[config.mk]
export PLATFORM = asap7
export DESIGN_NAME = bcd_serial_adder
export DESIGN_NICKNAME = d
export VERILOG_FILES = /design/src/rtl/bcd_pkg.sv /design/src/rtl/bcd_digit_cell.sv /design/src/rtl/bcd_serial_adder.sv
export SDC_FILE = /design/constraint.sdc
export NUM_CORES = 1
export LEC_CHECK = 0
export BUFFER_PORTS_ARGS = -buffer_cell BUFx4_ASAP7_75t_R
export CAP_MARGIN = 20
export CORE_MARGIN = 1
export CORE_UTILIZATION = 30
export CORNER = WC
export DETAILED_ROUTE_END_ITERATION = 16
export GPL_TIMING_DRIVEN = 0
export PLACE_DENSITY = 0.51
export SLEW_MARGIN = 20
export SYNTH_ARGS = -nofsm -noshare
export SYNTH_HDL_FRONTEND = slang
export SYNTH_HIERARCHICAL = 1
export SYNTH_MINIMUM_KEEP_SIZE = 0
export SYNTH_SLANG_ARGS = --single-unit
[constraint.sdc]
# times in ps, capacitances in fF
create_clock -name clk -period 1320 [get_ports clk]
set_clock_uncertainty 20 [all_clocks]
set_input_delay 66 -clock clk [delete_from_list [all_inputs] [get_ports clk]]
set_output_delay 66 -clock clk [all_outputs]
set_load 1 [all_outputs]
[src/rtl/bcd_pkg.sv]
// ---------------------------------------------------------------------------
// bcd_pkg
// Shared definitions for the digit-serial BCD adder.
//   state_t  : controller states (IDLE / RUN / DONE)
//   BCD_W    : width of one packed-BCD digit
//   BCD_MAX  : largest legal BCD digit value
//   BCD_ADJ  : decimal adjust added when a digit sum exceeds BCD_MAX
// ---------------------------------------------------------------------------
package bcd_pkg;

    typedef enum logic [1:0] {
        IDLE = 2'd0,
        RUN  = 2'd1,
        DONE = 2'd2
    } state_t;

    localparam int         BCD_W   = 4;
    localparam logic [3:0] BCD_MAX = 4'd9;
    localparam logic [3:0] BCD_ADJ = 4'd6;

endpackage

[src/rtl/bcd_digit_cell.sv]
// ---------------------------------------------------------------------------
// bcd_digit_cell
// Combinational single-digit BCD adder.
// Ports:
//   x, y   in  [BCD_W-1:0]  addend digits
//   c      in  1            carry in
//   digit  out [BCD_W-1:0]  BCD sum digit
//   carry  out 1            decimal carry out
// Non-BCD inputs (>9) go through the same rule; the result is meaningless
// but deterministic, and the caller is expected to flag it.
// ---------------------------------------------------------------------------
module bcd_digit_cell
    import bcd_pkg::*;
(
    input  logic [BCD_W-1:0] x,
    input  logic [BCD_W-1:0] y,
    input  logic             c,
    output logic [BCD_W-1:0] digit,
    output logic             carry
);

    logic [BCD_W:0] t;

    assign t = {1'b0, x} + {1'b0, y} + {{BCD_W{1'b0}}, c};

    // Adding 6 in 4-bit arithmetic drops the 16 that the decimal carry
    // represents, giving (t+6) mod 16.
    always_comb begin
        digit = t[BCD_W-1:0];
        carry = 1'b0;
        if (t > {1'b0, BCD_MAX}) begin
            digit = t[BCD_W-1:0] + BCD_ADJ;
            carry = 1'b1;
        end
    end

endmodule

[src/rtl/bcd_serial_adder.sv]
// ---------------------------------------------------------------------------
// bcd_serial_adder
// Digit-serial packed-BCD adder: latches two DIGITS-digit operands on start
// and adds one digit per clock, least-significant first, through a single
// bcd_digit_cell. A carry register links consecutive digits.
// Ports:
//   clk      in   1           rising-edge clock
//   rst_n    in   1           asynchronous active-low reset
//   start    in   1           request pulse, sampled only in IDLE
//   a, b     in   4*DIGITS    packed-BCD operands
//   cin      in   1           carry into digit 0
//   busy     out  1           high while digits are being added
//   done     out  1           one-cycle pulse, result valid
//   sum      out  4*DIGITS    registered packed-BCD result
//   cout     out  1           registered carry out of the top digit
//   invalid  out  1           sticky: an operand digit exceeded 9
// ---------------------------------------------------------------------------
module bcd_serial_adder
    import bcd_pkg::*;
#(
    parameter int DIGITS = 4
) (
    input  logic                    clk,
    input  logic                    rst_n,
    input  logic                    start,
    input  logic [4*DIGITS-1:0]     a,
    input  logic [4*DIGITS-1:0]     b,
    input  logic                    cin,
    output logic                    busy,
    output logic                    done,
    output logic [4*DIGITS-1:0]     sum,
    output logic                    cout,
    output logic                    invalid
);

    localparam int IDX_W = (DIGITS > 1) ? $clog2(DIGITS) : 1;
    localparam logic [IDX_W-1:0] LAST_IDX = IDX_W'(DIGITS - 1);

    state_t                         state;
    logic [DIGITS-1:0][BCD_W-1:0]   a_r;
    logic [DIGITS-1:0][BCD_W-1:0]   b_r;
    logic [DIGITS-1:0][BCD_W-1:0]   sum_r;
    logic                           carry_r;
    logic [IDX_W-1:0]               idx;
    logic                           cout_r;
    logic                           invalid_r;

    logic [BCD_W-1:0]               a_dig;
    logic [BCD_W-1:0]               b_dig;
    logic [BCD_W-1:0]               cell_digit;
    logic                           cell_carry;

    assign a_dig = a_r[idx];
    assign b_dig = b_r[idx];

    bcd_digit_cell u_cell (
        .x     (a_dig),
        .y     (b_dig),
        .c     (carry_r),
        .digit (cell_digit),
        .carry (cell_carry)
    );

    // Controller and datapath registers. Operands are captured at start so
    // the inputs may change freely while the digits are being processed.
    always_ff @(posedge clk or negedge rst_n) begin
        if (!rst_n) begin
            state     <= IDLE;
            a_r       <= '0;
            b_r       <= '0;
            sum_r     <= '0;
            carry_r   <= 1'b0;
            idx       <= '0;
            cout_r    <= 1'b0;
            invalid_r <= 1'b0;
        end else begin
            case (state)
                IDLE: begin
                    if (start) begin
                        a_r       <= a;
                        b_r       <= b;
                        carry_r   <= cin;
                        idx       <= '0;
                        sum_r     <= '0;
                        cout_r    <= 1'b0;
                        invalid_r <= 1'b0;
                        state     <= RUN;
                    end
                end
                RUN: begin
                    sum_r[idx] <= cell_digit;
                    carry_r    <= cell_carry;
                    invalid_r  <= invalid_r | (a_dig > BCD_MAX) | (b_dig > BCD_MAX);
                    idx        <= idx + 1'b1;
                    if (idx == LAST_IDX) begin
                        cout_r <= cell_carry;
                        idx    <= '0;
                        state  <= DONE;
                    end
                end
                DONE: begin
                    state <= IDLE;
                end
                default: begin
                    state <= IDLE;
                end
            endcase
        end
    end

    assign busy    = (state == RUN);
    assign done    = (state == DONE);
    assign sum     = sum_r;
    assign cout    = cout_r;
    assign invalid = invalid_r;

endmodule

[asap7_excerpts/config.mk]
# Some lines of asap7/config.mk
# A value set with ?= is a default, which the design's own settings replace.
export DONT_USE_CELLS          = *x1p*_ASAP7* *xp*_ASAP7*
export DONT_USE_CELLS          += SDF* ICG*
export IO_PLACER_H             ?= M4
export IO_PLACER_V             ?= M5
export MIN_ROUTING_LAYER       ?= M2
export MIN_CLK_ROUTING_LAYER   ?= M4
export MAX_ROUTING_LAYER       ?= M7
[asap7_excerpts/tech.lef]
# Some lines of asap7/lef/asap7_tech_1x_201209.lef
LAYER M1
  TYPE ROUTING ;
  DIRECTION VERTICAL ;
  PITCH 0.036 ;
  WIDTH 0.018 ;
END M1
LAYER M2
  TYPE ROUTING ;
  DIRECTION HORIZONTAL ;
  WIDTH 0.018 ;
  PITCH 0.045 0.036 ;
END M2
LAYER M3
  TYPE ROUTING ;
  DIRECTION VERTICAL ;
  PITCH 0.036 ;
  WIDTH 0.018 ;
END M3
LAYER M4
  TYPE ROUTING ;
  DIRECTION HORIZONTAL ;
  PITCH 0.048 ;
  WIDTH 0.024 ;
END M4
LAYER M5
  TYPE ROUTING ;
  DIRECTION VERTICAL ;
  PITCH 0.048 ;
  WIDTH 0.024 ;
END M5
LAYER M6
  TYPE ROUTING ;
  DIRECTION HORIZONTAL ;
  PITCH 0.064 ;
  WIDTH 0.032 ;
END M6
LAYER M7
  TYPE ROUTING ;
  DIRECTION VERTICAL ;
  PITCH 0.064 ;
  WIDTH 0.032 ;
  TYPE ROUTING ;
  DIRECTION VERTICAL ;
END M7
# Some lines of asap7/lef/asap7sc7p5t_28_R_1x_220121a.lef
SITE asap7sc7p5t
  CLASS CORE ;
  SIZE 0.054 BY 0.270 ;
END asap7sc7p5t
[asap7_excerpts/setRC.tcl]
# Some lines of asap7/setRC.tcl
# kohm/um and fF/um, for estimates until the routed wires are extracted.
set_layer_rc -layer M2 -resistance 4.62311E-02 -capacitance 1.84542E-01
set_layer_rc -layer M3 -resistance 3.63251E-02 -capacitance 1.53955E-01
set_layer_rc -layer M4 -resistance 2.03083E-02 -capacitance 1.89434E-01
set_layer_rc -layer M5 -resistance 1.93005E-02 -capacitance 1.71593E-01
set_layer_rc -layer M6 -resistance 1.18619E-02 -capacitance 1.76146E-01
set_layer_rc -layer M7 -resistance 1.25311E-02 -capacitance 1.47030E-01
set_wire_rc -signal -resistance 3.23151E-02 -capacitance 1.73323E-01
set_wire_rc -clock -resistance 5.13971E-02 -capacitance 1.44549E-01
[asap7_excerpts/cells.lib]
/* Excerpt of the cell library that the flow read, with its values unchanged. Cells: for some kinds
   of gate, the type with the most instances after synthesis of the first run. It also covers part
   of the worst setup path after synthesis of the first run. Delay tables are given for some arcs of
   that path, cut to the rows and columns near its slews and loads. Where several tables fit an
   arc's edges, the slowest sets its delay; tables that set no delay on this path are left out.
   Units and nominal conditions, the same in each file, are given once. Other cells, attributes and
   tables are omitted. */
/* asap7/lib/NLDM/asap7sc7p5t_AO_RVT_SS_nldm_211120.lib.gz */
library (asap7sc7p5t_AO_RVT_SS_nldm_211120) {
  delay_model : table_lookup;
  capacitive_load_unit (1,ff);
  leakage_power_unit : "1pW";
  time_unit : "1ps";
  voltage_unit : "1V";
  nom_temperature : 100;
  nom_voltage : 0.63;
  operating_conditions (PVT_0P63V_100C) {
    process : 1;
    temperature : 100;
    voltage : 0.63;
  }
  lu_table_template (delay_template_7x7_x1) {
    variable_1 : input_net_transition;
    variable_2 : total_output_net_capacitance;
  }
  cell (AO21x1_ASAP7_75t_R) {
    area : 0.08748;
    leakage_power () {
      value : 1595.57;
    }
    pin (Y) {
      direction : output;
      function : "(A1 * A2) + (B)";
      max_capacitance : 46.08;
    }
    pin (A1) {
      direction : input;
      capacitance : 0.514506;
    }
    pin (A2) {
      direction : input;
      capacitance : 0.528252;
    }
    pin (B) {
      direction : input;
      capacitance : 0.529141;
    }
  }
  cell (AO32x1_ASAP7_75t_R) {
    area : 0.11664;
    pin (Y) {
      direction : output;
      function : "(A1 * A2 * A3) + (B1 * B2)";
      max_capacitance : 46.08;
      timing () {
        related_pin : "A1";
        timing_sense : positive_unate;
        timing_type : combinational;
        when : "(A2 * A3 * B1 * !B2)";
        cell_rise (delay_template_7x7_x1) {
          index_1 ("10, 20");
          index_2 ("0.72, 1.44, 2.88");
          values ( \
            "33.7883, 39.6965, 49.9621", \
            "36.8552, 42.7514, 53.0324" \
          );
        }
      }
    }
    pin (A1) {
      direction : input;
      capacitance : 0.466978;
    }
    pin (A2) {
      direction : input;
      capacitance : 0.382854;
    }
    pin (A3) {
      direction : input;
      capacitance : 0.431154;
    }
    pin (B1) {
      direction : input;
      capacitance : 0.415392;
    }
    pin (B2) {
      direction : input;
      capacitance : 0.373094;
    }
  }
}
/* asap7/lib/NLDM/asap7sc7p5t_INVBUF_RVT_SS_nldm_220122.lib.gz */
library (asap7sc7p5t_INVBUF_RVT_SS_nldm_211120) {
  lu_table_template (delay_template_7x7_x1) {
    variable_1 : input_net_transition;
    variable_2 : total_output_net_capacitance;
  }
  cell (BUFx2_ASAP7_75t_R) {
    area : 0.0729;
    pin (Y) {
      direction : output;
      function : "A";
      max_capacitance : 92.16;
      timing () {
        related_pin : "A";
        timing_sense : positive_unate;
        timing_type : combinational;
        cell_fall (delay_template_7x7_x1) {
          index_1 ("20, 40");
          index_2 ("1.44, 2.88, 5.76");
          values ( \
            "32.9584, 37.607, 45.5072", \
            "39.9892, 44.6455, 52.5143" \
          );
        }
      }
    }
    pin (A) {
      direction : input;
      capacitance : 0.5065;
    }
  }
  cell (INVx1_ASAP7_75t_R) {
    area : 0.04374;
    pin (Y) {
      direction : output;
      function : "!A";
      max_capacitance : 46.08;
      timing () {
        related_pin : "A";
        timing_sense : negative_unate;
        timing_type : combinational;
        cell_fall (delay_template_7x7_x1) {
          index_1 ("20, 40, 80, 160");
          index_2 ("1.44, 2.88");
          values ( \
            "17.2632, 24.2587", \
            "23.5335, 31.9242", \
            "32.2549, 44.0278", \
            "43.8698, 60.0924" \
          );
        }
      }
    }
    pin (A) {
      direction : input;
      capacitance : 0.578766;
    }
  }
}
/* asap7/lib/NLDM/asap7sc7p5t_SEQ_RVT_SS_nldm_220123.lib */
library (asap7sc7p5t_SEQ_RVT_SS_nldm_220123) {
  cell (DFFASRHQNx1_ASAP7_75t_R) {
    area : 0.37908;
    leakage_power () {
      value : 4004.39;
    }
    pin (QN) {
      direction : output;
      function : "IQN";
      max_capacitance : 46.08;
    }
    pin (CLK) {
      direction : input;
      capacitance : 0.433982;
    }
    pin (D) {
      direction : input;
      capacitance : 0.527811;
    }
    pin (RESETN) {
      direction : input;
      capacitance : 0.704025;
    }
    pin (SETN) {
      direction : input;
      capacitance : 1.02641;
    }
    ff (IQN,IQNN) {
      clear : "!SETN";
      clocked_on : "CLK";
      next_state : "!D";
      preset : "!RESETN";
    }
  }
}
/* asap7/lib/NLDM/asap7sc7p5t_SIMPLE_RVT_SS_nldm_211120.lib.gz */
library (asap7sc7p5t_SIMPLE_RVT_SS_nldm_211120) {
  lu_table_template (delay_template_7x7_x1) {
    variable_1 : input_net_transition;
    variable_2 : total_output_net_capacitance;
  }
  cell (NOR2x1_ASAP7_75t_R) {
    area : 0.08748;
    leakage_power () {
      value : 1352.53;
    }
    pin (Y) {
      direction : output;
      function : "(!A * !B)";
      max_capacitance : 46.08;
    }
    pin (A) {
      direction : input;
      capacitance : 0.940205;
    }
    pin (B) {
      direction : input;
      capacitance : 0.955654;
    }
  }
  cell (OR2x2_ASAP7_75t_R) {
    area : 0.08748;
    pin (Y) {
      direction : output;
      function : "(A) + (B)";
      max_capacitance : 92.16;
      timing () {
        related_pin : "B";
        timing_sense : positive_unate;
        timing_type : combinational;
        cell_rise (delay_template_7x7_x1) {
          index_1 ("20, 40");
          index_2 ("1.44, 2.88");
          values ( \
            "30.8943, 36.2329", \
            "37.8395, 43.1584" \
          );
        }
      }
    }
    pin (A) {
      direction : input;
      capacitance : 0.473034;
    }
    pin (B) {
      direction : input;
      capacitance : 0.486821;
    }
  }
}
# After elaboration in Yosys (flattened, before gate mapping)
# Index checks and enable logic that the tools add are counted.
# word_totals
ff_bits,55
inputBits,36
out_inout_bits,20
wordCells,63
# op_classes
addsub,4
magnitude_cmp,5
n_eq_ne,5
muxes,23
bitwise,2
n_reduce_logical,7
# op_table
op,n
16-bit case mux with 2 select lines,1
4-bit binary-select mux with 2-bit select,2
16-bit bitwise mux,1
16-bit 2-to-1 mux,1
4-bit 2-to-1 mux,4
4-bit demux with 2-bit select,1
"4-bit > comparator, second input constant",2
2-bit 2-to-1 mux,4
2-bit case mux with 2 select lines,2
1-bit case mux with 2 select lines,3
2-bit AND reduction,3
4-bit by 4-bit adder with 5-bit output,1
5-bit by 1-bit adder with 5-bit output,1
"5-bit by 4-bit > comparator with 1-bit output, second input constant",1
"4-bit by 3-bit adder with 4-bit output, second input constant",1
"2-bit equality test, second input constant",2
1-bit 2-to-1 mux,4
"2-bit by 3-bit < comparator with 1-bit output, second input constant",1
3-bit AND reduction,1
"2-bit by 1-bit adder with 2-bit output, second input constant",1
"2-bit by 1-bit equality test with 1-bit output, second input constant",1
"2-bit by 1-bit greater-or-equal comparator with 1-bit output, second input constant",1
2-bit logical NOT,1
"2-bit by 1-bit != test with 1-bit output, second input constant",1
other kinds (4),5

# Depth between registers and ports, before layout
# Gate-level depths: netlist of the first run.
# logic_depth
word_depth,8
depth_mapped,15
ltp_nobuf,12

# Hierarchy
# Netlist of the first run, hierarchy kept.
# modules_own_cells
module,instances,cells_each,area_each_um2,seq_area_each_um2
bcd_serial_adder,1,263,38.783,20.849
bcd_digit_cell,1,23,2.581,0.000

# Worst setup path after synthesis of the first run
# Ideal clock, no wire load.
# synth_timing
path_kind,flip-flop to flip-flop
start,reg idx[1]
end,"reg sum_r, in the netlist sum[7]"
t_arrival_ps,760.3
required_ps,1266.7
path_slack_ps,506.4
stages_incl_launch_ff,15
path_buffers,2
period_less_slack_ps,813.6
cell_sequence,DFFASRHQNx1 INVx2 BUFx2 OA211x2 AO21x1 FAx1 INVx1 MAJx2 MAJx2 FAx1 INVx1 AND3x1 OR2x2 AO32x1 BUFx2
# synth_between
elab_chain_len,8
elab_cells_between_ends,16
classes_between,add/sub: 3; order compare: 3; mux: 9; reduce/logical: 1
# synth_rtl
element,line_no,rtl
from (decl),bcd_serial_adder.sv:44,logic [IDX_W-1:0] idx;
from (signal assigned),bcd_serial_adder.sv:94,idx <= idx + 1'b1;
4-bit binary-select mux with 2-bit select *,bcd_serial_adder.sv:54,assign b_dig = b_r[idx];
4-bit 2-to-1 mux (implied by the code) *,bcd_serial_adder.sv:54,
net b_dig[0],bcd_serial_adder.sv:49,logic [BCD_W-1:0] b_dig;
4-bit by 4-bit adder with 5-bit output *,bcd_digit_cell.sv:24,"assign t = {1'b0, x} + {1'b0, y} + {{BCD_W{1'b0}}, c};"
5-bit by 1-bit adder with 5-bit output *,bcd_digit_cell.sv:24,
4-bit by 3-bit adder with 4-bit output / 5-bit by 4-bit > comparator with 1-bit output (equally long branches),"bcd_digit_cell.sv:32, bcd_digit_cell.sv:31",
4-bit 2-to-1 mux *,bcd_digit_cell.sv:31,"if (t > {1'b0, BCD_MAX}) begin"
net cell_digit[3],bcd_serial_adder.sv:50,logic [BCD_W-1:0] cell_digit;
16-bit bitwise mux *,bcd_serial_adder.sv:91,sum_r[idx] <= cell_digit;
16-bit case mux with 2 select lines *,bcd_serial_adder.sv:77,case (state)
"to (signal, indexed assignment)",bcd_serial_adder.sv:91,
to (decl),bcd_serial_adder.sv:42,logic [DIGITS-1:0][BCD_W-1:0] sum_r;
# The timed path passes the listed nets; every way through them passes the cells marked *. The select of a mux whose other input is x is not followed.
# A chain may end at the register's enable or synchronous reset.

# Worst setup path after layout of the first run
# Same ends and word-level chain as after synthesis.

# Use of the excerpt's cells after synthesis of the first run
# synth_cells_by_type
lib_cell,n,total_area_um2
DFFASRHQNx1,55,20.849
AO21x1,41,3.587
NOR2x1,34,2.974
INVx1,34,1.487
BUFx2,22,1.604
AO32x1,12,1.400
OR2x2,9,0.787
types not in the excerpt (21),79,8.675
total,286,41.363

# Worst setup path after synthesis of the first run, arc by arc
# Ideal clock, no wire load.
# synth_launch
path_kind,flip-flop to flip-flop
launch_clock_arrival_ps,0.0
# synth_path_arcs
lib_cell,pins,edges,in_slew_ps,fanout,output_load_fF,cell_delay_ps
DFFASRHQNx1,CLK->QN,rise->rise,0.0,8,4.71,109.3
INVx2,A->Y,rise->fall,86.7,8,3.26,33.8
BUFx2,A->Y,fall->fall,36.2,10,5.04,49.2
OA211x2,C->Y,fall->fall,32.3,1,0.53,60.8
AO21x1,B->Y,fall->fall,19.8,1,1.84,41.7
FAx1,B->CON,fall->rise,26.1,1,0.58,35.2
INVx1,A->Y,rise->fall,52.2,2,2.28,31.7
MAJx2,C->Y,fall->fall,34.5,1,0.88,47.3
MAJx2,C->Y,fall->fall,16.3,1,1.40,44.3
FAx1,CI->SN,fall->fall,18.9,5,3.13,133.6
INVx1,A->Y,fall->rise,102.2,2,1.42,38.9
AND3x1,B->Y,rise->rise,47.8,1,0.49,41.7
OR2x2,B->Y,rise->rise,21.0,4,1.58,31.8
AO32x1,A1->Y,rise->rise,18.7,1,0.51,34.7
BUFx2,A->Y,rise->rise,18.9,1,0.53,26.2
# synth_capture
t_arrival_ps,760.3
required_ps,1266.7
path_slack_ps,506.4

==> results of run 1 <==
layout make-up:
| class | instances | area [um^2] | area share |
|---|---|---|---|
| Clock inverter | 1 | 0.0875 | 0.00159 |
| Sequential cell | 55 | 20.8 | 0.378 |
| Buffer | 29 | 2.27 | 0.0413 |
| Timing Repair Buffer | 88 | 8.02 | 0.145 |
| Tap cell | 86 | 2.51 | 0.0455 |
| Inverter | 36 | 1.63 | 0.0296 |
| Tie cell | 55 | 2.41 | 0.0436 |
| Clock buffer | 7 | 0.787 | 0.0143 |
| Multi-Input combinational cell | 165 | 16.6 | 0.300 |
sequential cells by signal (all words and copies together), names as in the netlist:
name	flops
a_r	16
b_r	16
carry_r	1
invalid	1
cout	1
sum	16
state	2
idx	2
worst min path at each step:
stage	start	endpoint	slack, ps	cells after the start
after global placement	sum[14]	sum[14]	80	2
after detailed placement	sum[14]	sum[14]	81	2
after floorplan	rst_n	a_r[0]	18	0
after global routing	a[0]	a_r[0]	14	3
final	rst_n	sum[7]	13	2
after CTS	a[6]	a_r[6]	18	3
synth_stat cells:
cell type,count,share of area
NAND2x1,10,0.021
OAI21x1,10,0.028
INVx2,1,0.0014
TIEHIx1,1,0.0011
BUFx3,6,0.013
AND2x2,4,0.0085
OR3x1,3,0.0063
OA211x2,10,0.028
BUFx2,22,0.039
AOI21x1,2,0.0056
INVx4,1,0.0021
INVx1,34,0.036
OA21x2,2,0.0049
MAJx2,2,0.0063
OA22x2,2,0.0070
OR2x2,9,0.019
XNOR2x1,1,0.0042
AO22x1,5,0.016
FAx1,3,0.015
AO21x2,6,0.015
AOI211x1,1,0.0042
AND3x1,7,0.015
DFFASRHQNx1,55,0.50
AO32x1,12,0.034
XNOR2x2,1,0.0039
BUFx6f,1,0.0035
NOR2x1,34,0.072
AO21x1,41,0.087
metrics by stage:
step | std cells | setup WS, ps
3_5_place_dp | 481 | 412
5_1_grt | 522 | 354
6_report | 522 | 396
4_1_cts | 522 | 399
3_3_place_gp | 481 | 418
2_1_floorplan | 340 | 506
critical path, cell delays in order (launching register included):
cell and delay (ps):
DFFASRHQNx1 139, INVx2 47, BUFx2 60, OA211x2 66, AO21x1 44, FAx1 38, INVx1 35, MAJx2 49
MAJx2 45, FAx1 148, INVx1 52, AND3x1 46, OR2x2 37, AO32x1 38, BUFx2 27
cell families after synthesis:
group                      after synthesis
DFF                                     55
xor gates and xnor gates                 2
and+or+nand+nor                         67
buffers and inverters                   65
adders and majority gates                5
other                                    1
AOI/OAI and AO/OA                       91
cell usage in the layout, fill, tap and decap left out, drive strengths merged:
| cell | count |
|---|---|
| AND2 | 4 |
| AND3 | 7 |
| AO21 | 47 |
| AO22 | 5 |
| AO32 | 12 |
| AOI21 | 2 |
| AOI211 | 1 |
| BUF | 124 |
| DFFASRHQN | 55 |
| FA | 3 |
| INV | 37 |
| MAJ | 2 |
| NAND2 | 10 |
| NOR2 | 34 |
| OA21 | 2 |
| OA211 | 10 |
| OA22 | 2 |
| OAI21 | 10 |
| OR2 | 9 |
| OR3 | 3 |
| TIEHI | 55 |
| XNOR2 | 2 |
layer usage:
metal | track usage | vias up | share of wire | wire (um)
M1 | - | 1171 | - | -
M2 | 0.139 | 1635 | 0.43 | 368
M3 | 0.109 | 146 | 0.46 | 393
M4 | 0.0164 | 27 | 0.072 | 61
M5 | 0.0193 | 0 | 0.032 | 27
M6 | 0 | 0 | 0 | 0
M7 | 0 | - | 0 | 0
repair_timing:
item / in CTS / in global routing
setup buffers: 0 / 0
hold buffers: 33 / 0
endpoints found under the hold margin: 61 / 0
==> impl_results.md, run 1 <==
* Status: finished clean
* Die W at around 14 um
* CP startpoint: idx[1]
* Worst Path Max Fanout at 10
* Placed cell area at between 50 and 60 um^2
* RSZ-0062 raised after global routing: no
* R2r setup slk at 396 ps
* Post-synthesis cell count at approximately 290
* Clock Path Buffers at 2
* Worst Hold Class: input port to asynchronous set/reset pin
* Antenna fix cells at 0
* Post-Syn Area at between 40 and 50 um^2
* Post-layout instance area at ~55 um^2
* Die Ht at 13.7 um
* Relative slew slack at 0.318
* Htree depth at 2
* First-pass detailed-route iteration total at 4
* Routed length per placed instance at 1.63 um
* Critical path arrival at roughly 960 ps
* Clk Latency, worst-skew pair at 87 ps
* Adder-Cell Fraction of Synth Area at 0.0211
* CP endpoint kind: register
* Area delta synth->final at 33.3%
* Slew @ Worst Pin at ~220 ps
* Crit Reg-Reg Startpoint: idx[1]
* Post-synth cell types at 28
* IO Port Bufs at between 50 and 60
* Vias in the first global route at 2,875
* First-pass GRT wire length at 1.40 mm
* Routed vias/inst at approximately 5.7
* Iteration-0 DRC Markers at 55
* DRC viols at 0
* Minimum clock period at around 920 ps
* TritonCTS clock tree: done
* Crit Path Category: register to register
* Synthesis Warnings at 33
* Worst-case hold slack at between 10 and 15 ps
* Reg clk slew, reported paths at between 40 and 50 ps
* Via count at a little under 3k
* Effective utilization at floorplan at 0.305
* Total wire length at approximately 850 um
* Final setup violation count at 0
* Fraction of layout cells with a size suffix above 1 at 0.374
* Final hold violations at 0
* XOR/XNOR share of the synthesized area at 0.00811
* Gpl congestion at 0.535
* Fmax at 1.08 GHz
* I/O pins at 56
* Post-route ant nets at 0
* CTS Buf Count at 5
* Main combinational cell family by area after synthesis: compound AO/OA/AOI/OAI gates
* DIE AREA at 189 um^2
* Root buffer selected by CTS: BUFx4
* Largest net degree at the start of global routing at 56
* Worst Path Required at approximately 1400 ps
* Core Footprint at approximately 140 um^2
* DP HPWL at just over 600 um
* Max-cap violations at 0
* Filler instances at 721
* Final Max Tran Viols at 0
* Reg2Reg Depth at 14
* Post-cts sizing count at 0
* Compound-Gate Fraction of Synth Area at 0.229
* Gr usage total at 0.0576
* Tcrit/Tclk final at 0.700
* Row count at 43
* R2r endpoint: sum[7]
* Setup TNS at 0 ps
* CP startpoint kind: register
* Sequential-to-total area share from yosys stat at 0.504
* Clock sink count at 55
* CP endpoint: sum[7]
* Final Core Density at 0.407
* Simple logic cell fraction of the synthesized area at 0.142
* Final net count at between 400 and 500
* Gr ovfl total at 0
* Syn avg cell area at roughly 0.14 um^2
* Seq cells post-synth at between 50 and 60
Power of run 1 is not shown: default switching activity piles up to over one toggle a cycle in this logic, so the estimate is an artifact.
==> run 2: changes to the inputs <==
Settings changed: ABC_AREA set to 1.
Clock period 1320 ps to 865 ps, I/O delays scaled along.
==> impl_results.md, run 2 <==
* Worst-case hold slack at 7.65 ps (was 12.7 ps)
* Layer with the highest usage: M2 (unchanged)
* Root buffer selected by CTS: BUFx4 (unchanged)
* Final net count at 512 (was 474)
* Total wire length at 873 um (was 850 um)
* Synthesis Warnings at 33 (unchanged)
* Core Footprint at 142 um^2 (was 135 um^2)
* GRT M4 Usage at 0.0213 (was 0.0164)
* Routed vias/inst at 5.47 (was 5.71)
* Share of the synthesized area in the top cell type at 0.483 (was 0.504)
* Commonest cells post-synth: DFFASRHQNx1 (55), INVx1 (45), NOR2x1 (43) (was DFFASRHQNx1 (55), AO21x1 (41), INVx1 (34), NOR2x1 (34), BUFx2 (22))
* Routed length per placed instance at 1.56 um (was 1.63 um)
* Hold depth at 3
* RSZ-0062 raised after global routing: no (unchanged)
* Most common cell in the netlist: DFFASRHQNx1 (unchanged)
* Effective utilization at floorplan at 0.304 (was 0.305)
* Multi-input logic area at 18.4 um^2 (was 16.6 um^2)
* Post-Syn Area at 43.2 um^2 (was 41.4 um^2)
* I/O pins at 56 (unchanged)
* DRC viols at 0 (unchanged)
* Gr ovfl total at 0 (unchanged)
* Worst Hold Class: input port to register (was input port to asynchronous set/reset pin)
* Worst Path Max Fanout at 10 (unchanged)
* Gpl congestion at 0.536 (was 0.535)
* Register area at 20.8 um^2 (unchanged)
* CP max-delay cell: DFFASRHQNx1 (was FAx1)
* Commonest non-fill, non-tap cell in the layout: BUFx2 (was BUFx4)
* Row count at 44 (was 43)
* Htree depth at 2 (unchanged)
* Ys flop type: DFFASRHQNx1 (unchanged)
* Slack of the critical path at 48.9 ps (was 396 ps)
* Die Ht at 14.0 um (was 13.7 um)
* Minimum clock period at 816 ps (was 924 ps)
* Post-route ant nets at 0 (unchanged)
* Gr usage total at 0.0584 (was 0.0576)
* Vias in the first global route at 3,021 (was 2,875)
* First-pass GRT wire length at 1.44 mm (was 1.40 mm)
* Kind of cell adding the most delay to the critical path: compound AO/OA/AOI/OAI gates (was adder cells)
* Dpl ws at 47.8 ps (was 412 ps)
* Status: finished clean (unchanged)
* Area delta synth->final at 37.3% (was 33.3%)
* Clock Path Buffers at 2 (unchanged)
* Reg clk slew, reported paths at 44 ps (was 47 ps)
* DP HPWL at 642 um (was 617 um)
* Number of setup buffers added after CTS at 0 (unchanged)
* CP startpoint: idx[1] (unchanged)
* Post-synth cell types at 33 (was 28)
* TritonCTS clock tree: done (unchanged)
* Fmax at 1.23 GHz (was 1.08 GHz)
* M2 Use GR at 0.129 (was 0.139)
* Worst path bufs/invs at 4 (was 5)
* Reg2Reg Depth at 14 (unchanged)
* Slew @ Worst Pin at 159 ps (was 218 ps)
* M3 Resource Use GR at 0.117 (was 0.109)
* Worst Path Required at 905 ps (was 1359 ps)
* Ys async rst share at 1.00 (unchanged)
* Crit Reg-Reg Startpoint: idx[1] (unchanged)
* Cell depth of the worst setup path at 14 (unchanged)
* Ranking of synthesized cells by area: DFFASRHQNx1 (48%), NOR2x1 (8.7%), AO21x1 (8.3%), INVx1 (4.6%), AOI21x1 (3.5%) (was DFFASRHQNx1 (50%), AO21x1 (8.7%), NOR2x1 (7.2%), BUFx2 (3.9%), INVx1 (3.6%))
* Filler instances at 751 (was 721)
* Final hold violations at 0 (unchanged)
* Via count at 3,062 (was 2,979)
* Relative slew slack at 0.504 (was 0.318)
* Fraction of layout cells with a size suffix above 1 at 0.375 (was 0.374)
* Iteration-0 DRC Markers at 29 (was 55)
* Post-synthesis cell count at 289 (was 286)
* Max incr delay on CP at 112 ps (was 148 ps)
* Die W at 14.0 um (was 13.7 um)
* First-pass detailed-route iteration total at 4 (unchanged)
* Final Max Tran Viols at 0 (unchanged)
* Clock sink count at 55 (unchanged)
* Max-cap violations at 0 (unchanged)
* Min-delay src: cin
* IO Port Bufs at 55 (unchanged)
* DIE AREA at 196 um^2 (was 189 um^2)
* Leading area contributor after synthesis: DFFASRHQNx1 (unchanged)
* Seq cells post-synth at 55 (unchanged)
* Worst-path cell chain: BUFx6f -> AND2x4 -> INVx1 -> OAI22x1 -> AO21x1 -> FAx1 -> INVx1 -> AO21x1 -> AO21x1 -> FAx1 -> INVx1 -> AOI221x1 -> AOI21x1 -> AO22x1 (was INVx2 -> BUFx2 -> OA211x2 -> AO21x1 -> FAx1 -> INVx1 -> MAJx2 -> MAJx2 -> FAx1 -> INVx1 -> AND3x1 -> OR2x2 -> AO32x1 -> BUFx2)
* Sequential-to-total area share from yosys stat at 0.483 (was 0.504)
* Largest net degree at the start of global routing at 35 (was 56)
* CP startpoint kind: register (unchanged)
* Syn avg cell area at 0.149 um^2 (was 0.145 um^2)
* Tcrit/Tclk final at 0.943 (was 0.700)
* Clk Latency, worst-skew pair at 87 ps (about the same)
* Crit Path Category: register to register (unchanged)
* CTS Buf Count at 5 (unchanged)
* CP endpoint kind: register (unchanged)
* Antenna fix cells at 0 (unchanged)
* Critical path arrival at 856 ps (was 962 ps)
* Setup TNS at 0 ps (unchanged)
* Most frequent cells in the layout: BUFx2 (71), BUFx4 (60), DFFASRHQNx1 (55), TIEHIx1 (55), INVx1 (45) (was BUFx4 (60), BUFx2 (56), DFFASRHQNx1 (55), TIEHIx1 (55), AO21x1 (41))
* Final setup violation count at 0 (unchanged)
-- run 2: cell types whose count changed after synthesis, moves of 4 or more --
cell / change
AO22x2: +8
AO21x2: -6
AND2x4: +4
NOR2x1: +9
INVx1: +11
AND3x1: -4
AO32x1: -11
AOI22x1: +4
OR2x2: -8
BUFx3: -4
BUFx2: -19
OA211x2: -10
AOI21x1: +11
-- run 2: metal layers --
layer  routed length (um)  up-vias  share of wire
M4                     54       27          0.062
M5                     25        0          0.029
M3                    423      102           0.48
M1                      -     1229              -
M2                    370     1704           0.42
M7                      0        -              0
M6                      0        0              0
-- run 2: final timing paths --
path | slack (ps) | to
hold reg to reg | 79 | sum[14]
max in group asynchronous | 655 | a_r[8]
hold / removal | 8 | carry_r
setup reg to reg | 49 | sum[2]
min in group asynchronous | 18 | sum[1]
setup / recovery | 49 | sum[2]
-- run 2: final cells by class --
type | instances | share of cell area
Clock inverter | 1 | 0.00148
Inverter | 49 | 0.0374
Sequential cell | 55 | 0.352
Clock buffer | 5 | 0.00861
Tap cell | 88 | 0.0433
Tie cell | 55 | 0.0406
Timing Repair Buffer | 123 | 0.178
Buffer | 12 | 0.0283
Multi-Input combinational cell | 172 | 0.310
-- run 2: worst register-to-register path: stages (launching register included) --
cell         delay, ps
DFFASRHQNx1        112
BUFx6f              48
AND2x4              46
INVx1               31
OAI22x1             24
AO21x1              46
FAx1                53
INVx1               37
AO21x1              39
AO21x1              36
FAx1               109
INVx1               61
AOI221x1            45
AOI21x1             40
AO22x1              42
-- run 2: kinds of logic after synthesis --
family	synth area share
fa+ha+maj	0.0142
buf+inv	0.0902
flops	0.483
simple gates	0.165
other cells	0.00101
xor+xnor	0.0118
compound gates	0.235
-- run 2: per-stage QoR --
stage / std cells / utilization / area [um^2]
4_1_cts: 560 / 0.418 / 59.3
2_1_floorplan: 343 / - / 45.5
3_3_place_gp: 486 / 0.379 / 53.7
3_5_place_dp: 486 / 0.379 / 53.7
5_1_grt: 560 / 0.418 / 59.3
6_report: 560 / 0.418 / 59.3
-- run 2: what timing repair did --
| action | in CTS | in global routing |
|---|---|---|
| resized for setup | 0 | 0 |
| hold buffers | 68 | 0 |
| hold endpoints to repair | 87 | 0 |
Power of run 2 is left out for the same reason.
==> run 3: changes to the inputs <==
Clock period 865 ps to 790 ps, I/O delays scaled along.
==> impl_results.md, run 3 (synthesis results as in run 2) <==
* Status: finished clean (unchanged)
* Gr ovfl total at 0 (unchanged)
* DIE AREA at 196 um^2 (unchanged)
* TritonCTS clock tree: done (unchanged)
* Max-cap violations at 0 (unchanged)
* Worst Hold Class: input port to register (unchanged)
* DP HPWL at 642 um (unchanged)
* Fmax at 1.32 GHz (was 1.23 GHz)
* Clock Path Buffers at 2 (unchanged)
* Commonest non-fill, non-tap cell in the layout: BUFx2 (unchanged)
* Final net count at 524 (was 512)
* Final setup violation count at 0 (unchanged)
* CTS Buf Count at 5 (unchanged)
* Clk Latency, worst-skew pair at 88 ps (was 87 ps)
* Vias in the first global route at 3,059 (was 3,021)
* Minimum clock period at 757 ps (was 816 ps)
* Final Max Tran Viols at 0 (unchanged)
* CP startpoint kind: register (unchanged)
* Area delta synth->final at 39.6% (was 37.3%)
* Total wire length at 880 um (was 873 um)
* Worst Path Max Fanout at 9 (was 10)
* Final hold violations at 0 (unchanged)
* Final Core Density at 0.425 (was 0.418)
* I/O pins at 56 (unchanged)
* Post-layout instance area at 60.2 um^2 (was 59.3 um^2)
* Routed length per placed instance at 1.54 um (was 1.56 um)
* Slew @ Worst Pin at 117 ps (was 159 ps)
* Post-route ant nets at 0 (unchanged)
* Core Footprint at 142 um^2 (unchanged)
* First-pass detailed-route iteration total at 4 (unchanged)
* Dpl ws at -27.2 ps (was 47.8 ps)
* IO Port Bufs at 55 (unchanged)
* Slack of the critical path at 32.9 ps (was 48.9 ps)
* Row count at 44 (unchanged)
* First-pass GRT wire length at 1.44 mm (about the same)
* Htree depth at 2 (unchanged)
* CP endpoint kind: register (unchanged)
* Largest net degree at the start of global routing at 56 (was 35)
* Crit Path Category: register to register (unchanged)
* Die Ht at 14.0 um (unchanged)
* Fraction of layout cells with a size suffix above 1 at 0.390 (was 0.375)
* Via count at 3,131 (was 3,062)
* Die W at 14.0 um (unchanged)
* Routed vias/inst at 5.47 (about the same)
* Reg clk slew, reported paths at 42 ps (was 44 ps)
* Tcrit/Tclk final at 0.958 (was 0.943)
* Antenna fix cells at 0 (unchanged)
* Final Instance Count excl. Fillers at 572 (was 560)
* Root buffer selected by CTS: BUFx4 (unchanged)
* Worst Path Required at 832 ps (was 905 ps)
* Relative slew slack at 0.634 (was 0.504)
* Placed cell area at 53.7 um^2 (unchanged)
* Effective utilization at floorplan at 0.304 (unchanged)
* Inst Count DP at 486 (unchanged)
* Clock sink count at 55 (unchanged)
* Iteration-0 DRC Markers at 31 (was 29)
* Gpl congestion at 0.536 (unchanged)
* Critical path arrival at 799 ps (was 856 ps)
* Gr usage total at 0.0585 (was 0.0584)
* Most frequent cells in the layout: BUFx2 (81), BUFx4 (60), DFFASRHQNx1 (55), TIEHIx1 (55), INVx1 (45) (was BUFx2 (71), BUFx4 (60), DFFASRHQNx1 (55), TIEHIx1 (55), INVx1 (45))
* DRC viols at 0 (unchanged)
==> run 3: metal layers <==
layer	track usage	up-vias	share of wire	wire [um]
M7	0	-	0	0
M6	0	0	0	0
M5	0.0176	0	0.028	25
M4	0.0213	27	0.063	55
M3	0.118	117	0.49	430
M2	0.129	1734	0.42	369
M1	-	1253	-	-
==> run 3: final timing paths <==
kind | slack [ps] | from | depth (start not counted) | to
max | 33 | idx[0] | 15 | sum[1]
min | 6 | start | 4 | invalid
max reg2reg | 33 | idx[0] | 15 | sum[1]
min reg2reg | 79 | sum[14] | 2 | sum[14]
max in group asynchronous | 690 | rst_n | 4 | b_r[13]
min in group asynchronous | 14 | rst_n | 4 | sum[7]
==> run 3: what timing repair did <==
| action | CTS | global route |
|---|---|---|
| setup buffers | 3 | 9 |
| hold endpoints to repair | 87 | 1 |
| hold buffers | 67 | 1 |
| pin swaps | 1 | 1 |
| gates cloned | 0 | 0 |
| setup endpoints to repair | 8 | 14 |
==> run 3: layout make-up <==
cell class	instances	area, um^2
clock inverter	1	0.0875
sequential	55	20.8
multi-input combinational	172	18.4
tap	88	2.57
clock buffer	5	0.510
fill	756	81.5
tie	55	2.41
timing repair buffer	135	11.6
buffer	12	1.68
inverter	49	2.22
==> run 3: metrics by stage <==
step                hold slack [ps]  setup TNS [ps]
detailed placement             67.9            -193
global placement               67.5            -173
CTS                            1.25               0
finish                         6.33               0
floorplan                     -8.75               0
global route                   4.54          -0.184
==> run 3: worst max-delay path, cell delays in order (launching register included) <==
cell and delay [ps]:
DFFASRHQNx1 110, BUFx12f 42, AND2x4 40, INVx1 31
OAI22x1 24, AO21x1 45, FAx1 46, INVx1 27
AO21x1 36, AO21x1 37, FAx1 73, INVx1 45
BUFx3 40, OA21x2 37, NOR2x1 30, AO22x1 42
Power of run 3 is left out for the same reason.
